This run uses the ASAP7 PDK with modified .lib files. The gates' delay, capacitance and power values were changed, so the results differ from those of the original ASAP7. The other PDK files (.lef, .gds, wire RC) are unchanged.

`config.mk`:
```
export PLATFORM = asap7
export DESIGN_NAME = seg7_scan_ctrl
export DESIGN_NICKNAME = d
export VERILOG_FILES = /design/src/rtl/seg7_pkg.sv /design/src/rtl/seg7.sv /design/src/rtl/seg7_scan_ctrl.sv
export SDC_FILE = /design/constraint.sdc
export NUM_CORES = 1
export LEC_CHECK = 0
export ABC_AREA = 1
export BUFFER_PORTS_ARGS = -buffer_cell BUFx4_ASAP7_75t_R
export CAP_MARGIN = 10
export CORE_MARGIN = 1.2
export CORE_UTILIZATION = 40
export CORNER = WC
export CTS_BUF_LIST = BUFx8_ASAP7_75t_R
export DETAILED_ROUTE_END_ITERATION = 8
export HOLD_SLACK_MARGIN = 15.0
export PLACE_DENSITY = 0.69
export SLEW_MARGIN = 5
export SYNTH_ARGS = -nofsm -noshare
export SYNTH_HDL_FRONTEND = slang
export SYNTH_SLANG_ARGS = --single-unit
export WC_NLDM_LIB_FILES = /design/modified/asap7sc7p5t_AO_RVT_SS_nldm_211120.lib /design/modified/asap7sc7p5t_INVBUF_RVT_SS_nldm_220122.lib /design/modified/asap7sc7p5t_OA_RVT_SS_nldm_211120.lib /design/modified/asap7sc7p5t_SIMPLE_RVT_SS_nldm_211120.lib /design/modified/asap7sc7p5t_SEQ_RVT_SS_nldm_220123.lib
```
`constraint.sdc`:
```
# times in ps, capacitances in fF
create_clock -name clk -period 740 [get_ports clk]
set_input_delay 74 -clock clk [delete_from_list [all_inputs] [get_ports clk]]
set_output_delay 74 -clock clk [all_outputs]
set_load 2 [all_outputs]
```
`src/rtl/seg7_pkg.sv`:
```
// Shared types and constants for the seven-segment scan controller.
// State encoding, blank pattern and digit width used by the top and decoder.
package seg7_pkg;

    typedef enum logic [1:0] {
        PARK,
        BLANK,
        SHOW
    } state_e;

    localparam logic [6:0] SEG_BLANK = 7'b0;
    localparam int         DIGIT_W   = 4;

endpackage

```
`src/rtl/seg7.sv`:
```
// Hex to seven-segment decoder, active-high, bit order {g,f,e,d,c,b,a}.
// Ports: digit_i = 4-bit value, seg_o = segment pattern.
module seg7
    import seg7_pkg::*;
(
    input  logic [DIGIT_W-1:0] digit_i,
    output logic [6:0]         seg_o
);

    always_comb begin
        seg_o = SEG_BLANK;
        unique case (digit_i)
            4'h0: seg_o = 7'h3F;
            4'h1: seg_o = 7'h06;
            4'h2: seg_o = 7'h5B;
            4'h3: seg_o = 7'h4F;
            4'h4: seg_o = 7'h66;
            4'h5: seg_o = 7'h6D;
            4'h6: seg_o = 7'h7D;
            4'h7: seg_o = 7'h07;
            4'h8: seg_o = 7'h7F;
            4'h9: seg_o = 7'h6F;
            4'hA: seg_o = 7'h77;
            4'hB: seg_o = 7'h7C;
            4'hC: seg_o = 7'h39;
            4'hD: seg_o = 7'h5E;
            4'hE: seg_o = 7'h79;
            4'hF: seg_o = 7'h71;
            default: seg_o = SEG_BLANK;
        endcase
    end

endmodule

```
`src/rtl/seg7_scan_ctrl.sv`:
```
// Round-robin seven-segment scanner: blank guard then show interval per digit.
// Ports: clk/rst, enable, wr_* write port, segments/dp/digit_en drive, frame_tick.
module seg7_scan_ctrl
    import seg7_pkg::*;
#(
    parameter int NUM_DIGITS   = 4,
    parameter int SHOW_CYCLES  = 10000,
    parameter int BLANK_CYCLES = 16,
    localparam int AW = $clog2(NUM_DIGITS)
) (
    input  logic                  clk,
    input  logic                  rst,
    input  logic                  enable,
    input  logic                  wr_valid,
    output logic                  wr_ready,
    input  logic [AW-1:0]         wr_addr,
    input  logic [DIGIT_W-1:0]    wr_data,
    input  logic                  wr_dp,
    output logic                  wr_err,
    output logic [6:0]            segments,
    output logic                  dp,
    output logic [NUM_DIGITS-1:0] digit_en,
    output logic                  frame_tick
);

    localparam int MAXC = (SHOW_CYCLES > BLANK_CYCLES) ?
                          SHOW_CYCLES : BLANK_CYCLES;
    localparam int CW = $clog2(MAXC);
    localparam logic [CW-1:0] SHOW_LD  = CW'(SHOW_CYCLES - 1);
    localparam logic [CW-1:0] BLANK_LD = CW'(BLANK_CYCLES - 1);
    localparam logic [AW-1:0] LAST_IDX = AW'(NUM_DIGITS - 1);
    localparam logic [AW:0]   NUM_W    = (AW + 1)'(NUM_DIGITS);

    logic [DIGIT_W-1:0]    dig_q [NUM_DIGITS];
    logic [NUM_DIGITS-1:0] dpr_q;

    state_e                state_q;
    logic [CW-1:0]         cnt_q;
    logic [AW-1:0]         idx_q;
    logic [6:0]            seg_q;
    logic                  dp_q;
    logic [NUM_DIGITS-1:0] en_q;
    logic                  tick_q;
    logic                  ready_q;
    logic                  err_q;

    logic                  wr_fire;
    logic                  addr_ok;
    logic [6:0]            dec_seg;

    assign wr_fire = wr_valid & ready_q;
    assign addr_ok = ({1'b0, wr_addr} < NUM_W);

    // Digit storage; an out-of-range address leaves every register alone.
    always_ff @(posedge clk) begin
        if (rst) begin
            for (int i = 0; i < NUM_DIGITS; i++) begin
                dig_q[i] <= '0;
            end
            dpr_q <= '0;
        end else if (wr_fire && addr_ok) begin
            dig_q[wr_addr] <= wr_data;
            dpr_q[wr_addr] <= wr_dp;
        end
    end

    always_ff @(posedge clk) begin
        if (rst) begin
            ready_q <= 1'b0;
            err_q   <= 1'b0;
        end else begin
            ready_q <= 1'b1;
            err_q   <= wr_fire & ~addr_ok;
        end
    end

    // Decodes the digit about to be latched; the result is captured on
    // BLANK->SHOW entry and held, so mid-slot writes cannot glitch the display.
    seg7 u_seg7 (
        .digit_i (dig_q[idx_q]),
        .seg_o   (dec_seg)
    );

    always_ff @(posedge clk) begin
        if (rst) begin
            state_q <= PARK;
            cnt_q   <= '0;
            idx_q   <= '0;
            seg_q   <= SEG_BLANK;
            dp_q    <= 1'b0;
            en_q    <= '0;
            tick_q  <= 1'b0;
        end else begin
            tick_q <= 1'b0;
            unique case (state_q)
                PARK: begin
                    if (enable) begin
                        state_q <= BLANK;
                        cnt_q   <= BLANK_LD;
                    end
                end
                BLANK: begin
                    if (cnt_q == '0) begin
                        state_q <= SHOW;
                        cnt_q   <= SHOW_LD;
                        seg_q   <= dec_seg;
                        dp_q    <= dpr_q[idx_q];
                        en_q    <= NUM_DIGITS'(1) << idx_q;
                    end else begin
                        cnt_q <= cnt_q - 1'b1;
                    end
                end
                SHOW: begin
                    if (cnt_q == '0) begin
                        tick_q  <= (idx_q == LAST_IDX);
                        idx_q   <= (idx_q == LAST_IDX) ? '0 : idx_q + 1'b1;
                        state_q <= enable ? BLANK : PARK;
                        cnt_q   <= enable ? BLANK_LD : '0;
                        seg_q   <= SEG_BLANK;
                        dp_q    <= 1'b0;
                        en_q    <= '0;
                    end else begin
                        cnt_q <= cnt_q - 1'b1;
                    end
                end
                default: begin
                    state_q <= PARK;
                end
            endcase
        end
    end

    assign wr_ready   = ready_q;
    assign wr_err     = err_q;
    assign segments   = seg_q;
    assign dp         = dp_q;
    assign digit_en   = en_q;
    assign frame_tick = tick_q;

endmodule

```
`asap7_excerpts/config.mk`:
```
# From asap7/config.mk (excerpt)
# The design's config.mk overrides what is set with ?=.
export DONT_USE_CELLS          = *x1p*_ASAP7* *xp*_ASAP7*
export DONT_USE_CELLS          += SDF* ICG*
export IO_PLACER_H             ?= M4
export IO_PLACER_V             ?= M5
export MIN_ROUTING_LAYER       ?= M2
export MIN_CLK_ROUTING_LAYER   ?= M4
export MAX_ROUTING_LAYER       ?= M7
```
`asap7_excerpts/tech.lef`:
```
# From asap7/lef/asap7_tech_1x_201209.lef (excerpt)
LAYER M1
  TYPE ROUTING ;
  DIRECTION VERTICAL ;
  PITCH 0.036 ;
  WIDTH 0.018 ;
END M1
LAYER M2
  TYPE ROUTING ;
  DIRECTION HORIZONTAL ;
  WIDTH 0.018 ;
  PITCH 0.045 0.036 ;
END M2
LAYER M3
  TYPE ROUTING ;
  DIRECTION VERTICAL ;
  PITCH 0.036 ;
  WIDTH 0.018 ;
END M3
LAYER M4
  TYPE ROUTING ;
  DIRECTION HORIZONTAL ;
  PITCH 0.048 ;
  WIDTH 0.024 ;
END M4
LAYER M5
  TYPE ROUTING ;
  DIRECTION VERTICAL ;
  PITCH 0.048 ;
  WIDTH 0.024 ;
END M5
LAYER M6
  TYPE ROUTING ;
  DIRECTION HORIZONTAL ;
  PITCH 0.064 ;
  WIDTH 0.032 ;
END M6
LAYER M7
  TYPE ROUTING ;
  DIRECTION VERTICAL ;
  PITCH 0.064 ;
  WIDTH 0.032 ;
  TYPE ROUTING ;
  DIRECTION VERTICAL ;
END M7
# From asap7/lef/asap7sc7p5t_28_R_1x_220121a.lef (excerpt)
SITE asap7sc7p5t
  CLASS CORE ;
  SIZE 0.054 BY 0.270 ;
END asap7sc7p5t
```
`asap7_excerpts/setRC.tcl`:
```
# From asap7/setRC.tcl (excerpt)
# kohm/um and fF/um, for estimates until the routed wires are extracted.
set_layer_rc -layer M2 -resistance 4.62311E-02 -capacitance 1.84542E-01
set_layer_rc -layer M3 -resistance 3.63251E-02 -capacitance 1.53955E-01
set_layer_rc -layer M4 -resistance 2.03083E-02 -capacitance 1.89434E-01
set_layer_rc -layer M5 -resistance 1.93005E-02 -capacitance 1.71593E-01
set_layer_rc -layer M6 -resistance 1.18619E-02 -capacitance 1.76146E-01
set_layer_rc -layer M7 -resistance 1.25311E-02 -capacitance 1.47030E-01
set_wire_rc -signal -resistance 3.23151E-02 -capacitance 1.73323E-01
set_wire_rc -clock -resistance 5.13971E-02 -capacitance 1.44549E-01
```
`asap7_excerpts/modified/cells.lib`:
```
/* modified .lib (not the original values) */
/* Excerpt of the modified library that the flow read. It holds, for a selection of cell families,
   the type with the most total area after synthesis of run 1. Some cells of the worst setup path
   after layout of run 1 are included. Delay tables are given for some arcs of that path, cut to the
   rows and columns near its slews and loads. Further tables are examples, with their first few
   index points only. All files have the units and conditions of the first. Other cells, attributes
   and tables are omitted. */
/* /design/modified/asap7sc7p5t_AO_RVT_SS_nldm_211120.lib (modified) */
library (asap7sc7p5t_AO_RVT_SS_nldm_211120) {
  delay_model : table_lookup;
  capacitive_load_unit (1,ff);
  leakage_power_unit : "1pW";
  time_unit : "1ps";
  voltage_unit : "1V";
  input_threshold_pct_fall : 50;
  input_threshold_pct_rise : 50;
  nom_voltage : 0.63;
  output_threshold_pct_fall : 50;
  output_threshold_pct_rise : 50;
  slew_lower_threshold_pct_fall : 10;
  slew_lower_threshold_pct_rise : 10;
  slew_upper_threshold_pct_fall : 90;
  slew_upper_threshold_pct_rise : 90;
  lu_table_template (delay_template_7x7_x1) {
    variable_1 : input_net_transition;
    variable_2 : total_output_net_capacitance;
  }
  power_lut_template (power_template_7x7_x1) {
    variable_1 : input_transition_time;
    variable_2 : total_output_net_capacitance;
  }
  cell (AO21x1_ASAP7_75t_R) {
    area : 0.08748;
    pin (Y) {
      direction : output;
      function : "(A1 * A2) + (B)";
      max_capacitance : 46.08;
      timing () {
        related_pin : "A1";
        timing_sense : positive_unate;
        timing_type : combinational;
        cell_rise (delay_template_7x7_x1) {
          index_1 ("40, 80");
          index_2 ("5.76, 11.52, 23.04");
          values ( \
            "109.121, 170.009, 291.477", \
            "120.476, 181.375, 302.773" \
          );
        }
      }
    }
    pin (A1) {
      direction : input;
      capacitance : 0.442475;
    }
    pin (A2) {
      direction : input;
      capacitance : 0.454297;
    }
    pin (B) {
      direction : input;
      capacitance : 0.455061;
    }
  }
  cell (AOI21x1_ASAP7_75t_R) {
    area : 0.11664;
    leakage_power () {
      value : 1302.31;
    }
    pin (Y) {
      direction : output;
      function : "(!A1 * !B) + (!A2 * !B)";
      max_capacitance : 23.04;
      internal_power () {
        related_pin : "B";
        when : "(!A1 * !A2)";
        rise_power (power_template_7x7_x1) {
          index_1 ("5, 10");
          index_2 ("0.36, 0.72");
          values ( \
            "0.148482, 0.150301", \
            "0.145924, 0.146888" \
          );
        }
      }
    }
    pin (A1) {
      direction : input;
      capacitance : 0.885327;
    }
    pin (A2) {
      direction : input;
      capacitance : 0.761403;
    }
    pin (B) {
      direction : input;
      capacitance : 0.917061;
    }
  }
}
/* /design/modified/asap7sc7p5t_INVBUF_RVT_SS_nldm_220122.lib (modified) */
library (asap7sc7p5t_INVBUF_RVT_SS_nldm_211120) {
  lu_table_template (delay_template_7x7_x1) {
    variable_1 : input_net_transition;
    variable_2 : total_output_net_capacitance;
  }
  cell (BUFx2_ASAP7_75t_R) {
    area : 0.0729;
    leakage_power () {
      value : 1867.04;
    }
    pin (Y) {
      direction : output;
      function : "A";
      max_capacitance : 92.16;
      timing () {
        related_pin : "A";
        timing_sense : positive_unate;
        timing_type : combinational;
        cell_rise (delay_template_7x7_x1) {
          index_1 ("5, 10, 20");
          index_2 ("1.44, 2.88");
          values ( \
            "42.7124, 51.9834", \
            "46.0324, 55.3448", \
            "52.3197, 61.5482" \
          );
        }
      }
    }
    pin (A) {
      direction : input;
      capacitance : 0.55715;
    }
  }
  cell (INVx1_ASAP7_75t_R) {
    area : 0.04374;
    leakage_power () {
      value : 671.8;
    }
    pin (Y) {
      direction : output;
      function : "!A";
      max_capacitance : 46.08;
    }
    pin (A) {
      direction : input;
      capacitance : 0.555615;
    }
  }
  cell (INVx2_ASAP7_75t_R) {
    area : 0.05832;
    pin (Y) {
      direction : output;
      function : "!A";
      max_capacitance : 92.16;
      timing () {
        related_pin : "A";
        timing_sense : negative_unate;
        timing_type : combinational;
        cell_fall (delay_template_7x7_x1) {
          index_1 ("40, 80");
          index_2 ("1.44, 2.88, 5.76, 11.52");
          values ( \
            "22.7261, 30.3674, 41.9084, 60.5537", \
            "30.6786, 41.5371, 57.5976, 80.9199" \
          );
        }
      }
    }
    pin (A) {
      direction : input;
      capacitance : 1.06499;
    }
  }
}
/* /design/modified/asap7sc7p5t_OA_RVT_SS_nldm_211120.lib (modified) */
library (asap7sc7p5t_OA_RVT_SS_nldm_211120) {
  lu_table_template (delay_template_7x7_x1) {
    variable_1 : input_net_transition;
    variable_2 : total_output_net_capacitance;
  }
  cell (OAI21x1_ASAP7_75t_R) {
    area : 0.11664;
    leakage_power () {
      value : 1603.74;
    }
    pin (Y) {
      direction : output;
      function : "(!A1 * !A2) + (!B)";
      max_capacitance : 46.08;
      timing () {
        related_pin : "A1";
        timing_sense : negative_unate;
        timing_type : combinational;
        cell_rise (delay_template_7x7_x1) {
          index_1 ("5, 10");
          index_2 ("0.72, 1.44, 2.88");
          values ( \
            "17.53, 22.9544, 33.6366", \
            "19.1666, 24.5652, 35.3242" \
          );
        }
      }
    }
    pin (A1) {
      direction : input;
      capacitance : 1.36756;
    }
    pin (A2) {
      direction : input;
      capacitance : 1.16291;
    }
    pin (B) {
      direction : input;
      capacitance : 1.55285;
    }
  }
}
/* /design/modified/asap7sc7p5t_SIMPLE_RVT_SS_nldm_211120.lib (modified) */
library (asap7sc7p5t_SIMPLE_RVT_SS_nldm_211120) {
  lu_table_template (delay_template_7x7_x1) {
    variable_1 : input_net_transition;
    variable_2 : total_output_net_capacitance;
  }
  power_lut_template (power_template_7x7_x1) {
    variable_1 : input_transition_time;
    variable_2 : total_output_net_capacitance;
  }
  cell (AND2x2_ASAP7_75t_R) {
    area : 0.08748;
    leakage_power () {
      value : 1580.92;
    }
    pin (Y) {
      direction : output;
      function : "(A * B)";
      max_capacitance : 92.16;
      timing () {
        related_pin : "A";
        timing_sense : positive_unate;
        timing_type : combinational;
        cell_rise (delay_template_7x7_x1) {
          index_1 ("5, 10");
          index_2 ("1.44, 2.88, 5.76");
          values ( \
            "40.2309, 48.2976, 62.5056", \
            "42.2582, 50.321, 64.5389" \
          );
        }
      }
    }
    pin (A) {
      direction : input;
      capacitance : 0.563845;
    }
    pin (B) {
      direction : input;
      capacitance : 0.617889;
    }
  }
  cell (NAND2x1_ASAP7_75t_R) {
    area : 0.08748;
    leakage_power () {
      value : 846.517;
    }
    pin (Y) {
      direction : output;
      function : "(!A) + (!B)";
      max_capacitance : 46.08;
      timing () {
        related_pin : "B";
        timing_sense : negative_unate;
        timing_type : combinational;
        cell_fall (delay_template_7x7_x1) {
          index_1 ("160, 320");
          index_2 ("0.72, 1.44, 2.88");
          values ( \
            "31.4939, 42.2153, 58.9346", \
            "38.4615, 53.0783, 76.3227" \
          );
        }
      }
      internal_power () {
        related_pin : "B";
        rise_power (power_template_7x7_x1) {
          index_1 ("5, 10");
          index_2 ("0.72, 1.44");
          values ( \
            "0.077417, 0.0798385", \
            "0.0742375, 0.0772695" \
          );
        }
      }
    }
    pin (A) {
      direction : input;
      capacitance : 1.19312;
    }
    pin (B) {
      direction : input;
      capacitance : 1.19253;
    }
  }
  cell (NAND2x2_ASAP7_75t_R) {
    area : 0.1458;
    pin (Y) {
      direction : output;
      function : "(!A) + (!B)";
      max_capacitance : 92.16;
      timing () {
        related_pin : "B";
        timing_sense : negative_unate;
        timing_type : combinational;
        cell_rise (delay_template_7x7_x1) {
          index_1 ("80, 160, 320");
          index_2 ("1.44, 2.88, 5.76, 11.52");
          values ( \
            "34.4431, 43.8469, 58.6594, 81.1133", \
            "46.1302, 59.2197, 79.5935, 110.376", \
            "63.0853, 80.0788, 107.847, 149.891" \
          );
        }
      }
    }
    pin (A) {
      direction : input;
      capacitance : 2.31067;
    }
    pin (B) {
      direction : input;
      capacitance : 2.46513;
    }
  }
  cell (NAND3x2_ASAP7_75t_R) {
    area : 0.2916;
    pin (Y) {
      direction : output;
      function : "(!A) + (!B) + (!C)";
      max_capacitance : 92.16;
      timing () {
        related_pin : "A";
        timing_sense : negative_unate;
        timing_type : combinational;
        cell_rise (delay_template_7x7_x1) {
          index_1 ("40, 80");
          index_2 ("5.76, 11.52");
          values ( \
            "46.1046, 67.3418", \
            "61.4433, 83.4962" \
          );
        }
      }
    }
    pin (A) {
      direction : input;
      capacitance : 3.18274;
    }
    pin (B) {
      direction : input;
      capacitance : 3.10796;
    }
    pin (C) {
      direction : input;
      capacitance : 2.84609;
    }
  }
  cell (NOR2x1_ASAP7_75t_R) {
    area : 0.08748;
    leakage_power () {
      value : 1366.06;
    }
    pin (Y) {
      direction : output;
      function : "(!A * !B)";
      max_capacitance : 46.08;
    }
    pin (A) {
      direction : input;
      capacitance : 1.06243;
    }
    pin (B) {
      direction : input;
      capacitance : 1.07989;
    }
  }
  cell (NOR2x2_ASAP7_75t_R) {
    area : 0.1458;
    pin (Y) {
      direction : output;
      function : "(!A * !B)";
      max_capacitance : 92.16;
      timing () {
        related_pin : "A";
        timing_sense : negative_unate;
        timing_type : combinational;
        cell_fall (delay_template_7x7_x1) {
          index_1 ("40, 80, 160");
          index_2 ("1.44, 2.88, 5.76");
          values ( \
            "38.7481, 46.558, 59.1781", \
            "53.3664, 63.8398, 80.954", \
            "74.1809, 88.3913, 112.681" \
          );
        }
      }
    }
    pin (A) {
      direction : input;
      capacitance : 2.04545;
    }
    pin (B) {
      direction : input;
      capacitance : 2.17776;
    }
  }
  cell (OR3x1_ASAP7_75t_R) {
    area : 0.08748;
    leakage_power () {
      value : 588.853;
    }
    pin (Y) {
      direction : output;
      function : "(A) + (B) + (C)";
      max_capacitance : 46.08;
      timing () {
        related_pin : "A";
        timing_sense : positive_unate;
        timing_type : combinational;
        cell_rise (delay_template_7x7_x1) {
          index_1 ("5, 10, 20");
          index_2 ("0.72, 1.44");
          values ( \
            "20.7909, 26.0579", \
            "22.6757, 27.9687", \
            "26.4345, 31.6994" \
          );
        }
      }
    }
    pin (A) {
      direction : input;
      capacitance : 0.669998;
    }
    pin (B) {
      direction : input;
      capacitance : 0.623302;
    }
    pin (C) {
      direction : input;
      capacitance : 0.623937;
    }
  }
  cell (TIELOx1_ASAP7_75t_R) {
    area : 0.04374;
    leakage_power () {
      value : 1.16192;
    }
    pin (L) {
      direction : output;
      function : "0";
    }
  }
  cell (XOR2x2_ASAP7_75t_R) {
    area : 0.16038;
    leakage_power () {
      value : 2468.65;
    }
    pin (Y) {
      direction : output;
      function : "(A * !B) + (!A * B)";
      max_capacitance : 92.16;
      timing () {
        related_pin : "A";
        timing_sense : positive_unate;
        timing_type : combinational;
        when : "!B";
        cell_rise (delay_template_7x7_x1) {
          index_1 ("5, 10, 20");
          index_2 ("1.44, 2.88");
          values ( \
            "57.6659, 68.3246", \
            "60.2087, 70.8445", \
            "64.5889, 75.2244" \
          );
        }
      }
    }
    pin (A) {
      direction : input;
      capacitance : 0.889618;
    }
    pin (B) {
      direction : input;
      capacitance : 0.946214;
    }
  }
}
/* /design/modified/asap7sc7p5t_SEQ_RVT_SS_nldm_220123.lib (modified) */
library (asap7sc7p5t_SEQ_RVT_SS_nldm_220123) {
  lu_table_template (delay_template_7x7) {
    variable_1 : input_net_transition;
    variable_2 : total_output_net_capacitance;
  }
  power_lut_template (passive_power_template_7x1) {
    variable_1 : input_transition_time;
  }
  cell (DFFHQNx1_ASAP7_75t_R) {
    area : 0.2916;
    leakage_power () {
      value : 2518.59;
    }
    pin (QN) {
      direction : output;
      function : "IQN";
      max_capacitance : 46.08;
      timing () {
        related_pin : "CLK";
        timing_sense : non_unate;
        timing_type : rising_edge;
        cell_fall (delay_template_7x7) {
          index_1 ("20, 40, 80");
          index_2 ("2.88, 5.76, 11.52");
          values ( \
            "137.895, 165.331, 210.171", \
            "147.731, 175.172, 220.092", \
            "163.031, 190.469, 235.405" \
          );
        }
      }
    }
    pin (CLK) {
      direction : input;
      capacitance : 0.491302;
      internal_power () {
        when : "(!D * !QN)";
        fall_power (passive_power_template_7x1) {
          index_1 ("5, 10, 20");
          values ( \
            "0.361042, 0.359359, 0.356082" \
          );
        }
      }
    }
    pin (D) {
      direction : input;
      capacitance : 0.577199;
    }
    ff (IQN,IQNN) {
      clocked_on : "CLK";
      next_state : "!D";
    }
  }
}
```
The following results are with the modified .lib, not the original.
Yosys cells after proc, flatten, opt, wreduce, memory -nomap -nowiden
Memories as Yosys holds them, arrays and structs flattened. A register that Yosys moved wholly into a read port is not among the register bits.
Cells that the tools add are included.
Word-level totals
  input bits: 11
  ROM bits: 112
  memory bits (writable): 16
  memories: 2
  output and inout port bits: 15
  logic and storage cells: 73
  register bits: 36
Cells by class
  reduce and logical (&&, ||, !) cells: 11
  muxes and demuxes: 36
  equal/unequal tests: 6
  $add $sub $neg: 2
  $lt $le $gt $ge: 3
  bitwise operators: 3
  shifts and indexed selects: 1
Memory list
  (no name shown): depth 16, bits a word 7, rd ports 1, clocked after memory_dff 0, wr ports 0, RTL line seg7.sv:12  | unique case (digit_i)
  dig_q: depth 4, bits a word 4, rd ports 1, clocked after memory_dff 1, wr ports 4, RTL line seg7_scan_ctrl.sv:34  | logic [DIGIT_W-1:0] dig_q [NUM_DIGITS];
Operators with widths (count)
  $mux 14: 3
  $pmux 14 s3: 1
  $mux 4: 4
  $logic_not 14->1: 1
  $mux 2: 7
  $mux 7: 2
  $pmux 7 s2: 1
  $sub 14x1->14 const B: 1
  $mux 1: 12
  $pmux 4 s2: 1
  $lt 2x3->1 const B: 2
  $ne 2x2->1 const B: 3
  $pmux 2 s3: 1
  $reduce_and 3->1: 2
  $bwmux 4: 1
  $eq 2x2->1 const B: 2
  $reduce_and 2->1: 2
  $reduce_or 4->1: 1
  $shl 1x2->4 const A: 1
  $reduce_bool 3->1: 1
  $reduce_or 3->1: 1
  $add 2x1->2 const B: 1
  $bmux 1 s2: 1
  $demux 1 s2: 1
  other kinds (8): 9

Longest topological paths before layout
Gate-level depths: netlist of run 1.
  depth in word-level cells: 6
  depth in mapped cells: 11
  gate-level depth less buffers: 10

Hierarchy
From an unflattened synthesis of run 1, not the netlist that was laid out.
Second synthesis, totals
  cell total of the unflattened synthesis: 399
  area, all modules: 46.569 um2
By module, submodules not included
  seg7_scan_ctrl: area each 41.874 um2, instances 1, sequential area each 15.746 um2, cells an instance 356
  seg7: area each 4.695 um2, instances 1, sequential area each 0.000 um2, cells an instance 43

Worst setup path before layout of run 1
No wires, ideal clock.
  path kind: reg-to-reg
  from: register cnt_q[0]
  to: register cnt_q[10]
  clock period less this slack: 649.7 ps
  data required time: 692.3 ps
  stages on the path, launching flop included: 10
  arrival: 602.0 ps
  path buffers: 1
  path slack: 90.3 ps
  setup time: 47.7 ps
  path through: DFFHQNx1 -> NAND2x2 -> INVx2 -> NAND3x2 -> NOR2x2 -> NAND2x2 -> AO21x1 -> BUFx6f -> NAND2x1 -> AOI21x1
Between the ends
  word-level cells in the longest chain between the ends: 3
  elaborated cells between the ends (all ways): 5
  classes of those cells: add/sub (1); mux (3); reduce/logical (1)
Ends and longest elaborated chain
  start, declared: RTL line seg7_scan_ctrl.sv:38  | logic [CW-1:0] cnt_q;
  start signal, assigned: RTL line seg7_scan_ctrl.sv:110  | cnt_q <= cnt_q - 1'b1;
  start signal, assigned: RTL line seg7_scan_ctrl.sv:118  | cnt_q <= enable ? BLANK_LD : '0;
  start signal, assigned: RTL line seg7_scan_ctrl.sv:123  | cnt_q <= cnt_q - 1'b1;
  $sub 14x1->14 or $logic_not 14->1 (tied branches)
  $mux 14, on equally long branches: RTL line seg7_scan_ctrl.sv:114, seg7_scan_ctrl.sv:103
  $pmux 14 s3 (*): RTL line seg7_scan_ctrl.sv:95  | unique case (state_q)
Every way passes the cells marked *; elsewhere a longest branch is shown, timed or not.
A chain may end at the register's enable or synchronous reset.

Worst setup path in the final report of run 1
  from: register cnt_q[1]
  to: register cnt_q[13]
The elaborated chain is that of the path after synthesis.

Use of the excerpt's cells after synthesis of run 1
Instances and area
  DFFHQNx1: count 54, area 15.746 um2
  NAND2x1: count 75, area 6.561 um2
  AOI21x1: count 36, area 4.199 um2
  INVx1: count 68, area 2.974 um2
  OR3x1: count 27, area 2.362 um2
  OAI21x1: count 20, area 2.333 um2
  AO21x1: count 17, area 1.487 um2
  NAND2x2: count 9, area 1.312 um2
  BUFx2: count 14, area 1.021 um2
  NOR2x1: count 9, area 0.787 um2
  AND2x2: count 8, area 0.700 um2
  XOR2x2: count 3, area 0.481 um2
  INVx2: count 8, area 0.467 um2
  NAND3x2: count 1, area 0.292 um2
  NOR2x2: count 1, area 0.146 um2
  TIELOx1: count 1, area 0.044 um2
  types not in the excerpt (18): count 59, area 7.232 um2
  total: count 410, area 48.143 um2

Cell delays on the worst setup path of the routed design of run 1
With extracted wires. A load is pins plus wire; the timer also models wire resistance, so a delay can differ from the table's value at that load.
Start of the path
  path kind: reg-to-reg
  clock arrival at the launching flip-flop: 135.3 ps
Arcs
  DFFHQNx1: timing arc CLK->QN, edges rise->fall, input wire delay 0.0 ps, input transition 54.7 ps, output load 3.94 fF, cell delay 163.4 ps
  NAND2x2: timing arc B->Y, edges fall->rise, input wire delay 0.3 ps, input transition 96.2 ps, output load 2.12 fF, cell delay 41.6 ps
  INVx2: timing arc A->Y, edges rise->fall, input wire delay 0.2 ps, input transition 47.0 ps, output load 3.83 fF, cell delay 36.2 ps
  NAND3x2: timing arc A->Y, edges fall->rise, input wire delay 0.3 ps, input transition 40.7 ps, output load 6.45 fF, cell delay 48.5 ps
  NOR2x2: timing arc A->Y, edges rise->fall, input wire delay 1.0 ps, input transition 91.7 ps, output load 4.96 fF, cell delay 80.4 ps
  NAND2x2: timing arc B->Y, edges fall->rise, input wire delay 0.3 ps, input transition 83.3 ps, output load 6.44 fF, cell delay 62.0 ps
  AO21x1: timing arc A1->Y, edges rise->rise, input wire delay 0.7 ps, input transition 74.7 ps, output load 8.06 fF, cell delay 142.6 ps
  NAND2x1: timing arc B->Y, edges rise->fall, input wire delay 0.9 ps, input transition 207.3 ps, output load 0.83 fF, cell delay 35.3 ps
  AOI21x1: timing arc A2->Y, edges fall->rise, input wire delay 0.1 ps, input transition 49.9 ps, output load 0.64 fF, cell delay 38.8 ps
At the end point
  arrival: 787.8 ps
  data required time: 834.1 ps
  path slack: 46.3 ps

The following results are with the modified .lib, not the original.
==> results.md, run 1 <==
* Status: complete, no violations
* P_leak at 560 nW
* First-pass GRT wire length at 1340 µm
* Ys flop type: DFFHQNx1
* PwrDens at 4500 mW/mm²
* Die W at 13.4 µm
* Share of flip-flops with an asynchronous set or reset at 0%
* Fmax at 1440 MHz
* Peak supply drop at 2.25 mV
* DRC Markers at 0
* Die ar. at 179 µm²
* Vias/cell at 6.09
* Clock Skew at 9.43 ps
* Hold Crit Depth at 2
* Critical path startpoint category: flip-flop
* Number of buffers created by CTS at 5
* Cell internal pwr at 0.118 mW
* Filler cells at 614
* GPL Wtd Cong at 0.559
* Post-Synthesis Cells at 410
* Placed Cells at 501
* Nets at 442
* Routed WL at 779 µm
* Net Sw Frac at 50.5%
* Flop pwr share at 32.9%
* Crit path max fanout at 6
* Largest net degree at the start of global routing at 20
* Distinct cell type count after synthesis at 34
* Wire per inst at 1.52 µm
* Starting DRT DRC Count at 105
* Post-route minimum period at 694 ps
* Total gr overflow at 0
* CP Capture Type: flip-flop
* Clk pin slew, worst setup/hold paths at 55 ps
* Post-Syn Nets at 421
* Root buffer cell: BUFx8
* Htree depth at 2
* Die height at 13.4 µm
* Worst path required time at 834 ps
* Site Rows at 40
* Hold crit path type: in -> reg
* Vias in the first global route at 2,993
* Rel. slew slack at 28.1%
* CTS tree: built
* CP Class: reg -> reg
* Share of cells above drive strength 1 at 22.2%
* Synthesis Warnings at 1
* GRT Util Overall at 5.55%
* Avg Inst Size Synth at 0.117 µm²
* Initial Utilization at 40.9%
* Final setup TNS at 0 ps
* Final cell count without fillers at 512
* Post-DP Area at 51.4 µm²
* Worst reg-to-reg setup slack at 46 ps
* Clock sink count at 54
* Sequential cell area fraction in the yosys report at 32.7%
* Final ANT Viol Nets at 0
* Number of port buffers at 24
* # IOs at 26
* Setup violators final at 0
* Power share of the clock group at 17.4%
* Comb pwr share at 49.7%
* Core ar. at 118 µm²
* Post-route cell area at 53.3 µm²
* DP HPWL at 618 µm
* Max Cap Violations at 0
* Beginning of the worst hold path: rst
* Mapped cell area at 48.1 µm²
* R2R depth at 8
* Arrival time at the worst endpoint at 788 ps
* Maximum buffer depth of the clock tree at 2
* Post-CTS Setup Repair Bufs at 0
* Reg-to-Reg End: cnt_q[13]
* Antenna diodes at 0
* Flops & latches, synth at 54
* Drt pass-1 iters at 2
* RSZ-0062 raised after global routing: no
* Vias at 3,116
* Fin. Hold Viols at 0
* WHS Endpoint: cnt_q[6]
* P_sw at 0.121 mW
* Actual slew at the worst max-slew pin at 230 ps
* Crit share post-route at 93.7%
* Worst r2r src: cnt_q[1]
* Slew Limit Fails at 0
* Clock Latency Late Sink at 137 ps
* Area growth from synthesis to layout at 10.7%
## metal layers
metal / vias to the layer above / GRT usage [%] / routed length, µm
M7: - / 0 / 0
M6: 0 / 0 / 0
M5: 0 / 1.00 / 9
M4: 10 / 1.59 / 49
M3: 98 / 10.5 / 356
M2: 1658 / 13.9 / 364
M1: 1350 / - / -
## stage by stage
stage / total power, mW / worst slack [ps] / hold WS, ps / util, %
after floorplan: 0.185 / 90.3 / 102 / -
after global placement: 0.199 / 66.7 / 141 / 43.6
after detailed placement: 0.200 / 56.2 / 142 / 43.6
after CTS: 0.241 / 46.5 / 16.4 / 45.0
after global routing: 0.250 / 17.6 / 15.6 / 45.2
final: 0.240 / 46.3 / 16.3 / 45.2
## sequential cells by signal, indices dropped and copies added (netlist names), named ones only
| register | count |
|---|---|
| cnt_q | 14 |
| dig_q | 16 |
| digit_en | 4 |
| dp | 1 |
| dpr_q | 4 |
| frame_tick | 1 |
| idx_q | 2 |
| segments | 7 |
| state_q | 2 |
| wr_ready | 1 |
## cell families (layout without fill, tap and decap cells)
kind of cell              after synthesis  after routing  share of synthesized area, %
DFF                                    54             54                          32.7
and+or+nand+nor                       148            148                          29.6
buffers and inverters                  99            121                          12.3
AOI/OAI and AO/OA                     104            104                          24.0
xor gates and xnor gates                4              4                          1.33
other                                   1              1                        0.0909
## timing repair
item                       in CTS  in global routing
hold endpoints to repair        0                  3
setup endpoints to repair       0                  0
gates resized for setup         0                  0
hold buffers                    0                  3
## cell type report
class | count | area [µm²] | share of cell area (%)
inverter | 78 | 3.62 | 6.79
tie | 1 | 0.0437 | 0.0821
sequential | 54 | 15.8 | 29.6
tap | 80 | 2.33 | 4.38
timing repair buffer | 35 | 3.38 | 6.35
clock inverter | 3 | 0.816 | 1.53
multi-input combinational | 256 | 26.4 | 49.6
clock buffer | 5 | 0.875 | 1.64
## cells in the final DEF (no fill, tap or decap), types with 6 or more instances in the layout
cell      netlist  layout
NAND2x1        75      75
INVx1          68      67
DFFHQNx1       54      53
AOI21x1        36      36
OR3x1          27      27
BUFx4           0      24
OAI21x1        20      20
AO21x1         17      17
OA21x2         13      13
INVx2           8       9
NAND2x2         9       9
NOR2x1          9       9
AO32x1          9       9
AND2x2          8       8
BUFx2          14       8
NAND3x1         6       6
## Yosys cell counts, drive strengths merged (5+ instances only)
cell	number	area [µm²]
INV	78	3.60
OAI21	20	2.33
OA21	13	1.33
AO32	9	1.05
NOR2	10	0.933
AND2	8	0.700
AO21	17	1.49
AND3	5	0.437
AOI21	36	4.20
AO22	5	0.656
NAND3	7	1.25
NAND2	84	7.87
OR3	27	2.36
BUF	21	2.30
DFFHQN	54	15.7
## worst max-delay path by stage
stage | start | to | slack [ps] | cells past startpoint
2_1_floorplan | cnt_q[0] | cnt_q[10] | 90 | 9
3_3_place_gp | flip-flop | segments[3] | 67 | 9
3_5_place_dp | flip-flop | segments[6] | 56 | 9
4_1_cts | flip-flop | segments[6] | 47 | 9
5_1_grt | flip-flop | segments[6] | 18 | 9
6_report | cnt_q[1] | cnt_q[13] | 46 | 8
## power groups by stage
stage | Clock (mW) | Sequential (mW) | Combinational, mW
after floorplan | 0 | 0.0808 | 0.105
after global placement | 0 | 0.0812 | 0.118
after detailed placement | 0 | 0.0813 | 0.119
after CTS | 0.0424 | 0.0788 | 0.119
after global routing | 0.0441 | 0.0795 | 0.126
final | 0.0416 | 0.0788 | 0.119
## worst max-delay path, cell delays in order (launching register included)
cell and delay, ps:
DFFHQNx1 163, NAND2x2 42, INVx2 36, NAND3x2 49, NOR2x2 80, NAND2x2 62, AO21x1 143, NAND2x1 35
AOI21x1 39
No activity file was read; power rests on OpenSTA's default activity.
==> inputs of run 2 (changes only) <==
ABC_AREA = not set   (was 1)
The following results are with the modified .lib, not the original.
==> results.md, run 2 <==
* Status: complete, no violations
* Area leader, netlist: DFFHQNx1
* P_leak at 537 nW (-4.2%)
* Vias in the first global route at 2,801 (-6.4%)
* Commonest non-fill, non-tap cells in the layout: DFFHQNx1 (54), INVx1 (52), AO21x1 (31)
* Post-DP Area at 47.3 µm² (-7.9%)
* Number of port buffers at 24 (unchanged)
* Max Cap Violations at 0 (unchanged)
* CTS tree: built
* Avg Inst Size Synth at 0.123 µm² (+4.8%)
* Distinct cell type count after synthesis at 40 (+18%)
* Total gr overflow at 0 (unchanged)
* Initial Utilization at 41.2% (+0.33 points)
* GPL Wtd Cong at 0.575 (+3.0%)
* Most flops, register: dig_q
* M2 WL at 341 µm (-6.3%)
* Power share of the clock group at 20.9% (+3.5 points)
* Fmax at 1400 MHz (-2.6%)
* Largest net degree at the start of global routing at 28 (+40%)
* # IOs at 26 (unchanged)
* Synth area leaders: DFFHQNx1 (36%), AO21x1 (6.2%), INVx1 (5.3%), OA21x2 (5.1%), AND3x1 (4.6%)
* Critical path startpoint category: flip-flop
* Worst path required time at 831 ps (-3 ps)
* Setup violators final at 0 (unchanged)
* DP HPWL at 567 µm (-8.4%)
* Share of cells above drive strength 1 at 32.0% (+9.8 points)
* Worst reg-to-reg setup slack at 28 ps (-19 ps)
* Post-route cell area at 49.0 µm² (-8.0%)
* Actual slew at the worst max-slew pin at 244 ps (+14.3 ps)
* PwrDens at 4020 mW/mm² (-11%)
* Final cell count without fillers at 457 (-11%)
* Drt pass-1 iters at 4 (+2)
* Flop pwr share at 37.2% (+4.3 points)
* Mapped cell area at 44.0 µm² (-8.5%)
* Vias/cell at 6.73 (+11%)
* Share of flip-flops with an asynchronous set or reset at 0% (unchanged)
* Die height at 12.9 µm (-3.6%)
* Wire per inst at 1.67 µm (+9.6%)
* Placed Cells at 448 (-11%)
* CP Capture Type: flip-flop
* Hold crit path type: in -> reg
* Number of buffers created by CTS at 5 (unchanged)
* Post-CTS Setup Repair Bufs at 0 (unchanged)
* DR WL M4 at 55 µm (+12%)
* Fin. Hold Viols at 0 (unchanged)
* P_sw at 0.0868 mW (-28%)
* Rel. slew slack at 23.7% (-4.5 points)
* Die W at 12.9 µm (-3.6%)
* Top layer in use: M5
* Antenna diodes at 0 (unchanged)
* CP Class: reg -> reg
* Comb pwr share at 41.9% (-7.8 points)
* Maximum buffer depth of the clock tree at 2 (unchanged)
* Synthesis Warnings at 1 (unchanged)
* Final core occ at 45.8% (+0.60 points)
* Count leader, synth: DFFHQNx1
* DRC Markers at 0 (unchanged)
* Commonest non-fill, non-tap cell in the layout: DFFHQNx1
* Nets at 391 (-12%)
* Peak supply drop at 1.84 mV (-18%)
* Net Sw Frac at 44.1% (-6.4 points)
* First-pass GRT wire length at 1280 µm (-4.4%)
* Starting DRT DRC Count at 73 (-30%)
* Routed WL at 762 µm (-2.2%)
* Area growth from synthesis to layout at 11.3%
* Core ar. at 107 µm² (-9.2%)
* Root buffer cell: BUFx8
* Largest register FFs at 16 (unchanged)
* Final ANT Viol Nets at 0 (unchanged)
* Clock sink count at 54 (unchanged)
* Arrival time at the worst endpoint at 804 ps (+16 ps)
* Post-route minimum period at 712 ps (+18.8 ps)
* Slew Limit Fails at 0 (unchanged)
* Flops & latches, synth at 54 (unchanged)
* Final setup TNS at 0 ps (unchanged)
* Post-Synthesis Cells at 358 (-13%)
* Htree depth at 2 (unchanged)
* Clk pin slew, worst setup/hold paths at 54 ps (about the same)
* Commonest cells in the netlist: DFFHQNx1 (54), INVx1 (53), AO21x1 (31)
* Cell internal pwr at 0.109 mW (-7.3%)
* Vias at 3,076 (-1.3%)
* Tot Pwr at 0.197 mW (-18%)
* M3 WL at 346 µm (-2.8%)
* Crit path max fanout at 7 (+1)
* Post-Syn Nets at 369 (-12%)
* Crit share post-route at 96.3% (+2.5 points)
* Clock Latency Late Sink at 139 ps (+2 ps)
* Site Rows at 38 (-5.0%)
* Sequential cell area fraction in the yosys report at 35.7% (+3.0 points)
* GRT Util Overall at 5.73% (+0.18 points)
* Clock Skew at 8.89 ps (-0.544 ps)
* Top cell type's share of synthesized area at 35.7% (+3.0 points)
* RSZ-0062 raised after global routing: no
* Die ar. at 166 µm² (-7.0%)
* Ys flop type: DFFHQNx1
[run 2: metrics by stage]
step	setup WS [ps]	hold WS [ps]
floorplan	44.2	107
detailed placement	43.3	153
finish	27.5	27.2
global route	15.7	24.3
CTS	31.7	17.9
global placement	52.1	152
[run 2: path summary, 6_finish.rpt]
check / startpoint / to / depth (start not counted)
worst max-delay path: cnt_q[1] / cnt_q[2] / 6
worst min-delay path: rst / wr_ready / 2
worst max register to register: cnt_q[1] / cnt_q[2] / 6
worst min register to register: digit_en[3] / digit_en[3] / 2
[run 2: layout make-up]
cell class | instances | area, µm²
multi-input cells | 232 | 23.9
inverters | 53 | 2.33
tie cells | 1 | 0.0437
clock inverters | 3 | 0.758
fillers | 554 | 57.9
clock buffers | 5 | 0.875
flip-flops and latches | 54 | 15.7
repair buffers | 33 | 3.16
well taps | 76 | 2.22
[run 2: layer usage]
layer  vias up  global-route usage [%]
M3         143                    10.8
M5           0                    1.55
M6           0                       0
M1        1267                       -
M7           -                       0
M2        1649                    14.1
M4          17                    1.60
[run 2: kinds of logic (layout without fill, tap and decap cells)]
family	Yosys count	in the layout	share of synthesized area (%)
DFF	54	54	35.7
xor gates and xnor gates	4	4	1.49
adders and majority gates	1	1	0.298
buffers and inverters	71	94	9.96
AOI/OAI and AO/OA	98	98	24.8
and+or+nand+nor	129	129	27.6
other	1	1	0.0993
[run 2: critical path: stages (launching register included)]
cell	delay, ps
DFFHQNx1	174
AND5x2	135
AND5x2	130
OR2x6	66
OAI21x1	40
AO21x1	78
AOI221x1	43
[run 2: what timing repair did]
| item | 4_1_cts | 5_1_grt |
|---|---|---|
| gates resized for setup | 0 | 0 |
| hold buffers | 0 | 1 |
| endpoints found under the hold margin | 0 | 1 |
[run 2: power groups by stage]
stage	sequential, mW	clock, mW	combinational, mW
2_1_floorplan	0.0747	0	0.0739
3_3_place_gp	0.0756	0	0.0813
3_5_place_dp	0.0756	0	0.0819
4_1_cts	0.0732	0.0421	0.0823
5_1_grt	0.0739	0.0441	0.0871
6_report	0.0731	0.0411	0.0825
==> inputs of run 3 (changes only) <==
CORE_MARGIN = not set   (was 1.2)
CTS_CLUSTER_SIZE = 14   (was not set)
clock period = 892 ps   (was 740 ps; I/O delays follow)
The following results are with the modified .lib, not the original.
==> results.md, run 3 (synthesis gave the netlist of run 2 again) <==
* Status: complete, no violations
* Arrival time at the worst endpoint at 836 ps (+32 ps)
* Post-DP Area at 46.9 µm² (-0.89%)
* Largest register FFs at 16 (unchanged)
* Maximum buffer depth of the clock tree at 2 (unchanged)
* CP Class: reg -> reg
* Commonest non-fill, non-tap cell in the layout: DFFHQNx1
* Slew Limit Fails at 0 (unchanged)
* Htree depth at 2 (unchanged)
* Wire per inst at 1.64 µm (-1.5%)
* Tot Pwr at 0.162 mW (-18%)
* Root buffer cell: BUFx8
* Worst reg-to-reg setup slack at 165 ps (+138 ps)
* CP Capture Type: flip-flop
* Critical path startpoint category: flip-flop
* PwrDens at 3330 mW/mm² (-17%)
* Post-route minimum period at 727 ps (+14.3 ps)
* First-pass GRT wire length at 1240 µm (-3.1%)
* # hold bufs at CTS at 0 (unchanged)
* Core ar. at 107 µm² (unchanged)
* Actual slew at the worst max-slew pin at 200 ps (-43.8 ps)
* DRC Markers at 0 (unchanged)
* Total gr overflow at 0 (unchanged)
* Crit path max fanout at 7 (unchanged)
* Max Cap Violations at 0 (unchanged)
* Antenna diodes at 0 (unchanged)
* Die height at 12.5 µm (-3.1%)
* Worst hold slack at 34.6 ps (+7.47 ps)
* Setup violators final at 0 (unchanged)
* Number of buffers created by CTS at 5 (unchanged)
* Clock Latency Late Sink at 137 ps (about the same)
* Vias at 2,945 (-4.3%)
* Drt pass-1 iters at 2 (-2)
* Post_cts resized at 0 (unchanged)
* CTS tree: built
* Rel. slew slack at 37.4% (+14 points)
* Die W at 12.5 µm (-3.1%)
* Fmax at 1380 MHz (-2.0%)
* Crit-path cells: AND5x2 -> AND4x2 -> NAND2x1 -> OR3x1 -> XNOR2x2 -> AND2x2
* Clock Skew at 9.53 ps (+0.644 ps)
* Grt M2 use at 14.9% (+0.87 points)
* Worst path required time at 1001 ps (+169 ps)
* RSZ-0062 raised after global routing: no
* Vias/cell at 6.53 (-3.0%)
* Commonest non-fill, non-tap cells in the layout: DFFHQNx1 (54), INVx1 (52), AO21x1 (31)
* Final ANT Viol Nets at 0 (unchanged)
* Share of cells above drive strength 1 at 30.9% (-1.1 points)
* Nets at 385 (-1.5%)
* Post-route cell area at 48.5 µm² (-1.0%)
* Initial Utilization at 41.2% (unchanged)
* Grt M4 use at 1.75% (+0.15 points)
* Largest net degree at the start of global routing at 25 (-11%)
* DP HPWL at 567 µm (unchanged)
* Site Rows at 38 (unchanged)
* Number of port buffers at 24 (unchanged)
* Most Crowded Layer GR: M2
* Post-CTS Setup Repair Bufs at 0 (unchanged)
* Most flops, register: dig_q
* Final setup TNS at 0 ps (unchanged)
* P_leak at 528 nW (-1.7%)
* Crit share post-route at 81.5% (-15 points)
* Die ar. at 156 µm² (-6.1%)
* GPL Wtd Cong at 0.533 (-7.4%)
* Crit-path max cell delay at 177 ps (+3 ps)
* Filler cells at 544 (-1.8%)
* Hold crit path type: in -> reg
* Routed WL at 741 µm (-2.8%)
* Starting DRT DRC Count at 76 (+4.1%)
* Peak supply drop at 1.71 mV (-7.2%)
* Area growth from synthesis to layout at 10.1%
* M3 Use GR at 11.4% (+0.60 points)
* Clock sink count at 54 (unchanged)
* Vias in the first global route at 2,726 (-2.7%)
* GRT Util Overall at 6.06% (+0.33 points)
* Crit-path slowest cell: DFFHQNx1
* Fin. Hold Viols at 0 (unchanged)
* # IOs at 26 (unchanged)
* Clk pin slew, worst setup/hold paths at 57 ps (+2 ps)
[run 3: path summary, 6_finish.rpt]
| path | startpoint | end | cells past startpoint |
|---|---|---|---|
| min | wr_dp | dpr_q[0] | 2 |
| max reg2reg | cnt_q[1] | flip-flop | 6 |
| max | cnt_q[1] | flip-flop | 6 |
| min reg2reg | digit_en[3] | digit_en[3] | 2 |
[run 3: stage by stage]
stage / instances / setup WS, ps / util (%)
2_1_floorplan: 358 / 196 / -
3_3_place_gp: 443 / 195 / 43.8
3_5_place_dp: 443 / 180 / 43.8
4_1_cts: 451 / 172 / 45.4
5_1_grt: 451 / 154 / 45.4
6_report: 451 / 165 / 45.4
[run 3: critical path, delay by kind of cell (launching register included)]
kind | cells | cell delay (ps)
flops | 1 | 177
xor+xnor | 1 | 91
simple gates | 5 | 430
[run 3: cell type report]
type | count | area, µm² | share of cell area [%]
well taps | 76 | 2.22 | 4.57
multi-input cells | 232 | 23.9 | 49.2
clock inverters | 3 | 0.758 | 1.56
flip-flops and latches | 54 | 15.7 | 32.5
tie cells | 1 | 0.0437 | 0.0902
repair buffers | 27 | 2.67 | 5.50
inverters | 53 | 2.33 | 4.81
clock buffers | 5 | 0.875 | 1.80
[run 3: where the power goes]
| part | internal, mW | total, mW | switching [mW] |
|---|---|---|---|
| Sequential | 0.0537 | 0.0622 | 0.00844 |
| Clock | 0.0116 | 0.0340 | 0.0224 |
| Combinational | 0.0246 | 0.0655 | 0.0405 |
| Total | 0.0899 | 0.162 | 0.0713 |
[run 3: layer usage]
layer / wire length [µm] / vias up / share of wire [%]
M1: - / 1254 / -
M2: 336 / 1564 / 45
M3: 335 / 115 / 45
M4: 54 / 12 / 7.3
M5: 14 / 0 / 1.9
M6: 0 / 0 / 0
M7: 0 / - / 0
